<file path="src/rtl/div_unit.sv">
// div_unit -- multicycle signed integer divider (MIPS DIV semantics).
//
// A restoring divider works on operand magnitudes, one quotient bit per
// cycle. The signs are then applied in a single fix-up cycle. The quotient
// goes to lo_out and the remainder goes to hi_out. Both feed the register
// write-data mux for MFLO/MFHI.
//
// Ports
//   clk        in   system clock; all state updates on the rising edge
//   reset      in   asynchronous, active-high; clears all state
//   div_start  in   request; sampled only while idle
//   dividend   in   rs operand (signed), sampled with div_start
//   divisor    in   rt operand (signed), sampled with div_start
//   hi_out     out  remainder register
//   lo_out     out  quotient register
//   div_busy   out  high while a division is in progress
//   div_done   out  one-cycle pulse; hi_out/lo_out hold a new result
//   div_zero   out  one-cycle pulse; divisor was zero, no result written
//
// Timing: div_start is sampled at edge E0. Edges E1..E32 each do one
// restoring step. The sign fix-up happens at E33, and div_done is visible
// after E33.

module div_unit #(
  parameter int WIDTH = 32
) (
  input  logic             clk,
  input  logic             reset,
  input  logic             div_start,
  input  logic [WIDTH-1:0] dividend,
  input  logic [WIDTH-1:0] divisor,
  output logic [WIDTH-1:0] hi_out,
  output logic [WIDTH-1:0] lo_out,
  output logic             div_busy,
  output logic             div_done,
  output logic             div_zero
);

  localparam int CNT_W = $clog2(WIDTH);

  localparam logic [1:0] ST_IDLE = 2'd0;
  localparam logic [1:0] ST_CALC = 2'd1;
  localparam logic [1:0] ST_FIX  = 2'd2;

  localparam logic [WIDTH-1:0] ZERO_W   = {WIDTH{1'b0}};
  localparam logic [WIDTH-1:0] ONE_W    = {{(WIDTH-1){1'b0}}, 1'b1};
  localparam logic [WIDTH:0]   ZERO_R   = {(WIDTH+1){1'b0}};
  localparam logic [CNT_W-1:0] ZERO_C   = {CNT_W{1'b0}};
  localparam logic [CNT_W-1:0] ONE_C    = {{(CNT_W-1){1'b0}}, 1'b1};
  localparam logic [CNT_W-1:0] LAST_CNT = CNT_W'(WIDTH - 1);

  // Two's-complement negation; the most negative value wraps onto itself.
  function automatic logic [WIDTH-1:0] negate(input logic [WIDTH-1:0] v);
    return ~v + ONE_W;
  endfunction

  // Unsigned magnitude, so |0x80000000| = 0x80000000.
  function automatic logic [WIDTH-1:0] magnitude(input logic [WIDTH-1:0] v);
    if (v[WIDTH-1]) begin
      return negate(v);
    end else begin
      return v;
    end
  endfunction

  logic [1:0]       state_q, state_d;
  logic [WIDTH:0]   rem_q, rem_d;      // one extra bit so the compare cannot overflow
  logic [WIDTH-1:0] quo_q, quo_d;      // dividend magnitude shifts out, quotient shifts in
  logic [WIDTH-1:0] dvs_q, dvs_d;      // divisor magnitude
  logic [CNT_W-1:0] count_q, count_d;
  logic             neg_quo_q, neg_quo_d;
  logic             neg_rem_q, neg_rem_d;
  logic [WIDTH-1:0] hi_q, hi_d;
  logic [WIDTH-1:0] lo_q, lo_d;
  logic             busy_q, busy_d;
  logic             done_q, done_d;
  logic             zero_q, zero_d;

  logic [WIDTH:0]   rem_shift;
  logic [WIDTH-1:0] quo_shift;

  assign rem_shift = {rem_q[WIDTH-1:0], quo_q[WIDTH-1]};
  assign quo_shift = {quo_q[WIDTH-2:0], 1'b0};

  // Next-state and datapath logic for the IDLE/CALC/FIX sequencer.
  always_comb begin
    state_d   = state_q;
    rem_d     = rem_q;
    quo_d     = quo_q;
    dvs_d     = dvs_q;
    count_d   = count_q;
    neg_quo_d = neg_quo_q;
    neg_rem_d = neg_rem_q;
    hi_d      = hi_q;
    lo_d      = lo_q;
    busy_d    = 1'b0;
    done_d    = 1'b0;
    zero_d    = 1'b0;

    case (state_q)
      ST_IDLE: begin
        if (div_start) begin
          if (divisor == ZERO_W) begin
            // Report the exception only; the result registers keep their values.
            zero_d  = 1'b1;
            state_d = ST_IDLE;
          end else begin
            rem_d     = ZERO_R;
            quo_d     = magnitude(dividend);
            dvs_d     = magnitude(divisor);
            count_d   = ZERO_C;
            neg_quo_d = dividend[WIDTH-1] ^ divisor[WIDTH-1];
            neg_rem_d = dividend[WIDTH-1];
            busy_d    = 1'b1;
            state_d   = ST_CALC;
          end
        end else begin
          state_d = ST_IDLE;
        end
      end

      ST_CALC: begin
        busy_d  = 1'b1;
        count_d = count_q + ONE_C;
        if (rem_shift >= {1'b0, dvs_q}) begin
          rem_d = rem_shift - {1'b0, dvs_q};
          quo_d = quo_shift | ONE_W;
        end else begin
          rem_d = rem_shift;
          quo_d = quo_shift;
        end
        if (count_q == LAST_CNT) begin
          state_d = ST_FIX;
        end else begin
          state_d = ST_CALC;
        end
      end

      ST_FIX: begin
        // Truncating division: the quotient takes the XOR of the signs, and
        // the remainder takes the sign of the dividend.
        lo_d    = neg_quo_q ? negate(quo_q) : quo_q;
        hi_d    = neg_rem_q ? negate(rem_q[WIDTH-1:0]) : rem_q[WIDTH-1:0];
        done_d  = 1'b1;
        busy_d  = 1'b0;
        state_d = ST_IDLE;
      end

      default: begin
        busy_d  = 1'b0;
        state_d = ST_IDLE;
      end
    endcase
  end

  // State registers; reset discards any partial result.
  always_ff @(posedge clk or posedge reset) begin
    if (reset) begin
      state_q   <= ST_IDLE;
      rem_q     <= ZERO_R;
      quo_q     <= ZERO_W;
      dvs_q     <= ZERO_W;
      count_q   <= ZERO_C;
      neg_quo_q <= 1'b0;
      neg_rem_q <= 1'b0;
      hi_q      <= ZERO_W;
      lo_q      <= ZERO_W;
      busy_q    <= 1'b0;
      done_q    <= 1'b0;
      zero_q    <= 1'b0;
    end else begin
      state_q   <= state_d;
      rem_q     <= rem_d;
      quo_q     <= quo_d;
      dvs_q     <= dvs_d;
      count_q   <= count_d;
      neg_quo_q <= neg_quo_d;
      neg_rem_q <= neg_rem_d;
      hi_q      <= hi_d;
      lo_q      <= lo_d;
      busy_q    <= busy_d;
      done_q    <= done_d;
      zero_q    <= zero_d;
    end
  end

  assign hi_out   = hi_q;
  assign lo_out   = lo_q;
  assign div_busy = busy_q;
  assign div_done = done_q;
  assign div_zero = zero_q;

endmodule

</file>
<file path="config.mk">
export PLATFORM = ihp-sg13g2
export DESIGN_NAME = div_unit
export DESIGN_NICKNAME = d
export VERILOG_FILES = /design/src/rtl/div_unit.sv
export SDC_FILE = /design/constraint.sdc
export NUM_CORES = 1
export LEC_CHECK = 0
export BUFFER_PORTS_ARGS = -buffer_cell sg13g2_buf_2
export CAP_MARGIN = 10
export CORE_UTILIZATION = 45
export CTS_CLUSTER_DIAMETER = 60
export DETAILED_ROUTE_END_ITERATION = 10
export PLACE_DENSITY = 0.75
export SETUP_SLACK_MARGIN = 0.02
export SLEW_MARGIN = 5
export SYNTH_ARGS = -nofsm -noshare
export SYNTH_HDL_FRONTEND = slang
export SYNTH_SLANG_ARGS = --single-unit
</file>
<file path="constraint.sdc">
create_clock -name clk -period 8.26 [get_ports clk]
set_clock_uncertainty 0.05 [all_clocks]
set_input_delay 1.239 -clock clk [delete_from_list [all_inputs] [get_ports clk]]
set_output_delay 1.239 -clock clk [all_outputs]
set_load 0.01 [all_outputs]
</file>
Word level (Yosys, flattened, before mapping)
Index checks and enable logic that the tools add are counted.

Register bits after elaboration: 172. Input bits: 67. Output and inout bits: 67. Logic and storage cells: 61.

$add $sub $neg: 6. $lt $le $gt $ge: 1. Equality and inequality tests: 5. Multiplexer cells: 26. Bitwise operators: 6. Reductions and logical operators: 5.

Operators with widths (count): $mux W32 (9); $add A32 B1 Y32 const B (4); $not A32 Y32 (4); $pmux W32 S2 (2); $ge A33 B32 Y1 (1); $logic_not A32 Y1 (1); $sub A32 B32 Y32 (1); $mux W5 (2); $pmux W5 S2 (1); $mux W1 (8); $reduce_and A3 Y1 (2); $add A5 B1 Y5 const B (1); $eq A5 B5 Y1 const B (1); $mux W2 (2); $ne A2 B2 Y1 const B (2); $pmux W2 S2 (1); $eq A2 B1 Y1 const B (1); $eq A2 B2 Y1 const B (1); $logic_not A2 Y1 (1); $pmux W1 S2 (1); $reduce_bool A2 Y1 (1); $not A1 Y1 (1); $xor A1 B1 Y1 (1).

Depth between registers and ports, before layout
Depth in word-level cells: 6. Mapped depth: 15. Gate-level depth less buffers: 11.

Worst setup path before layout
OpenSTA, ideal clock, no wires.

Kind: in2reg. Start point: input port divisor[1]. End point: register neg_quo_q. Setup time: 0.123 ns. Data arrival time: 2.896 ns. Required time: 8.087 ns. Path slack: 5.191 ns. Cell stages on the path: 15. Buffers on the path: 4. Path through: or4_1 > nor4_2 > nand4_1 > nor4_2 > nand3b_1 > buf_2 > nor2b_1 > nor2b_2 > a21o_1 > buf_4 > nor2_1 > buf_8 > buf_4 > nor2_1 > a21oi_1.

Longest elaborated chain between the ends: 3.

RTL lines: start: declaration (RTL line 31) `input logic [WIDTH-1:0] divisor,`; $logic_not A32 Y1 (RTL line 103) `if (divisor == ZERO_W) begin`; $not A1 Y1 (no source line); $reduce_and A3 Y1 (no source line); end signal: assignment (RTL line 177) `neg_quo_q <= neg_quo_d;`; end: declaration (RTL line 71) `logic neg_quo_q, neg_quo_d;`.

Every way passes these cells. A chain may end at the register's enable or synchronous reset.

Final worst setup path
Start point: input port divisor[1]. End point: register quo_q[22].

Longest elaborated chain between the ends: 3.

RTL lines: $logic_not A32 Y1 (RTL line 103); $ne A2 B2 Y1 (no source line); $reduce_and A3 Y1 (no source line); end signal: assignment (RTL line 174) `quo_q <= quo_d;`; end: declaration (RTL line 68) `logic [WIDTH-1:0] quo_q, quo_d;`.

Every way passes these cells.

==> metrics.md <==
| Metric | Value |
|---|---|
| Run status | finished with violations |
| Violated checks | fanout limit |
| Family of cells with the greatest summed delay on the critical path | simple AND/OR/NAND/NOR gates |
| Diode insertion count for antenna repair | 0 |
| Setup repair after global routing missed its margin | no |
| Clock period minus worst slack | 3.797 ns |
| Total setup buffers inserted after CTS | 0 |
| Final TNS setup | 0 ns |
| Pin count of the biggest net entering global routing | 17 |
| Synthesized Nets | 1520 |
| Crit path DAT | 3.99 ns |
| Largest cells by area after synthesis | dfrbpq_1, o21ai_1, nand2_1 |
| Critical hold path startpoint | lo_out[7] |
| Tightest hold margin | 0.2282 ns |
| Reg power frac | 42.3% |
| Number of sinks on the clock net | approximately 170 |
| Post-route cell area | around 23000 sq um |
| Placement Setup Slack | about 4.1 ns |
| Vias after detailed routing | 10240 |
| Post-cts gate resize count | 0 |
| Vias in the first global route | approximately 10000 |
| Number of instances in the synthesized netlist | 1453 |
| Critical path endpoint category | flop |
| Quantity of hold-fixing buffers added after cts | 0 |
| Critical Path Fanout Max | 8 |
| Total number of tap cells | 0 |
| Worst hold endpoint | lo_out[7] |
| Fraction of final layout cells with drive strength greater than 1 | 12.03% |
| Mean number of vias per cell | between 6 and 7 |
| Hold/Removal Path Class | flop to flop |
| CTS HTree Levels | 5 |
| Number of primary I/O pins | between 100 and 150 |
| Max incr delay on CP | ~0.35 ns |
| Drt pass-1 iters | 5 |
| Number of library cell types mapped by synthesis | 35 |
| Sequential element share of the synthesized area | 39.95% |
| Root buffer selected by CTS | buf_8 |
| Critical-path cell list | buf_2 > or4_1 > nor4_2 > nand4_1 > nor4_2 > nand3b_1 > nor2b_1 > nor2b_2 > a21o_1 > buf_1 > buf_1 > buf_1 > buf_1 > nand2_1 > o21ai_1 |
| Clock power share | a little under a fifth |
| Post-synthesis register bit count | 172 |
| Detail Route Antenna Nets | 0 |
| Die footprint | 63260 sq um |
| Predominant post-synthesis flop cell | dfrbpq_1 |
| Clock buffers created by TritonCTS | between 40 and 50 |
| Num rows | 56 |
| Number of max-fanout violations in the final report | 1 |
| Starting density of the core | 46.13% |
| R2R Setup Slk | 5.02 ns |
| Remaining global-route overflow | 0 |
| Net switching power of the design | 1.471 mW |
| Worst slew margin | 79.28% |
| Detailed placer's ending HPWL | 33210 um |
| Area growth, synth to finish | 10.84% |
| Final GP Congestion | 0.4918 |
| Reg2Reg Launch Point | dvs_q[5] |
| Final Routed Wirelength | 41140 um |
| Worst Reg2Reg Path Length in Cells | 14 |
| Max-Cap Viols | 0 |
| Kind of critical path | primary input to flop |
| CTS clock-pin slew for the worst setup and hold paths | 0.03 ns |
| Critical path's slowest cell | nand3b_1 |
| Overall die width | 251.5 um |
| Internal power of the cells | 2.976 mW |
| IR drop worst, VDD | approximately 6.1 mV |
| Count of pins over their slew limit | 0 |
| Post-layout worst setup margin | 4.463 ns |
| CTS Buffer Depth | 3 |
| Worst hold path stage count | 2 |
| Capturing point of the worst reg2reg path | rem_q[7] |
| Number of nets in the layout | 1703 |
| Library cell appearing most often on the critical path | buf_1 |
| Dominant cell type by area after synthesis | dfrbpq_1 |
| Mean post-synth cell area | around 15 sq um |
| Combinational share of power | 38.6% |
| Leakage dissipation | 1529 nW |
| Sort of element at the start of the critical path | primary input |
| Number of remaining DRC errors | 0 |
| Transition at the pin with the smallest max-transition slack | 0.5195 ns |
| Ys Warns | 1 |
| Floorplan die height | 251.5 um |
| Area post-placement | 21810 sq um |
| Total count of hold-check failures in the final report | 0 |
| FMAX | 0.2634 GHz |
| Fin util | between 50% and 60% |
| Antenna violations before repair | 0 |
| Area of the placeable core | approximately 46000 sq um |
| Global-route wire length before repair | between 60000 and 70000 um |
| Fraction of synthesized cell area taken by the top area cell type | 39.95% |
| Iteration-0 DRC Markers | 583 |
| Average wire per standard cell | 24.99 um |
| Sum of buffers and inverters on the critical path | 5 |
| CTS tree | built |
| Aggregate global-route resource usage | 8.586% |
| Setup-failing EPs final | 0 |
| Number of port buffers | roughly 130 |
| Worst Path Required | 8.45 ns |
| Switch share | 33.06% |
| Power per Cell Area | 190.3 nW/um^2 |
| Period utilization | between 40% and 50% |
| Clock latency on the worst-skew pair | ~0.37 ns |
| Syn Std Cell Area | 21090 sq um |
cell type report:
cell class	count	area (sq um)
inverter	51	277.6
clock buffer	49	1504
fill	2623	22340
sequential	172	8426
multi-input combinational	1099	10960
clock inverter	12	65.32
timing repair buffer	263	2150
cell usage in the layout, fill, tap and decap left out, types with 2 or more instances in the layout:
cell	netlist	layout
a21o_1	11	11
a21oi_1	75	75
a221oi_1	14	14
a22oi_1	8	8
and2_1	9	9
and3_1	3	3
buf_1	66	130
buf_16	1	16
buf_2	27	133
buf_8	14	33
dfrbpq_1	172	172
inv_1	51	63
mux2_1	3	3
nand2_1	210	210
nand2b_1	46	46
nand3_1	15	15
nand3b_1	6	6
nand4_1	13	13
nor2_1	105	105
nor2b_1	48	48
nor2b_2	2	2
nor3_1	28	28
nor4_1	34	34
nor4_2	10	10
o21ai_1	223	223
or2_1	20	20
or3_1	16	16
or3_2	2	2
or4_1	13	13
xnor2_1	92	92
xor2_1	90	90
state kept, by name (all words and copies together) (netlist names):
| name | flops |
|---|---|
| neg_rem_q | 1 |
| div_done | 1 |
| state_q | 2 |
| div_busy | 1 |
| hi_out | 32 |
| count_q | 5 |
| dvs_q | 32 |
| quo_q | 32 |
| div_zero | 1 |
| neg_quo_q | 1 |
| lo_out | 32 |
| rem_q | 32 |
worst register-to-register path, stage delays in order (launching register included):
cell and delay (ns):
dfrbpq_1 0.24, nor2b_1 0.19, nor3_1 0.10, a221oi_1 0.19, a221oi_1 0.16, a221oi_1 0.47, o21ai_1 0.25, or3_2 0.24
a221oi_1 0.29, buf_1 0.22, buf_1 0.19, buf_1 0.19, nor4_1 0.11, xnor2_1 0.12, o21ai_1 0.09
per-layer routing:
| layer | track usage [%] | wire length (um) | vias up |
|---|---|---|---|
| Metal5 | 0 | 35 | - |
| Metal4 | 0.1030 | 1315 | 4 |
| Metal3 | 13.76 | 18310 | 211 |
| Metal2 | 21.19 | 21480 | 4669 |
| Metal1 | - | - | 5359 |
worst max path at each step:
stage / startpoint / endpoint / slack (ns) / cells after the start
floorplan: reset / count_q[0] / 3.84 / 1
global placement: divisor[1] / quo_q[21] / 4.18 / 15
detailed placement: divisor[1] / quo_q[22] / 4.08 / 15
CTS: divisor[1] / quo_q[22] / 4.49 / 15
global route: divisor[1] / quo_q[21] / 4.20 / 15
finish: divisor[1] / quo_q[22] / 4.46 / 15
Yosys cell counts (all sizes together) (13+ instances only):
library cell and count:
nor2 105, a21oi 75, or4 13, dfrbpq 172, inv 51, buf 131
nand4 13, xor2 90, nand2 210, o21ai 223, nor2b 50, nand3 15
or2 20, a221oi 14, or3 18, nor3 29, nand2b 47, xnor2 92
nor4 44
logic make-up after synthesis:
| kind of cell | share of synthesized area [%] |
|---|---|
| muxes | 0.2580 |
| DFF | 39.95 |
| and+or+nand+nor | 24.31 |
| buffers and inverters | 8.111 |
| xor gates and xnor gates | 12.52 |
| AOI/OAI and AO/OA | 14.85 |
stage by stage:
step,total power [mW],std cells
floorplan,3.310,1453
global placement,3.530,1585
detailed placement,3.588,1585
CTS,4.448,1646
global route,4.739,1646
finish,4.448,1646
power by group through the flow:
stage	registers, mW	logic (mW)	clock network, mW
floorplan	1.74	1.57	0
global placement	1.88	1.65	0
detailed placement	1.89	1.70	0
CTS	1.88	1.71	0.860
global route	1.92	1.92	0.898
finish	1.88	1.72	0.853
Power figures use the tool's default switching activity.
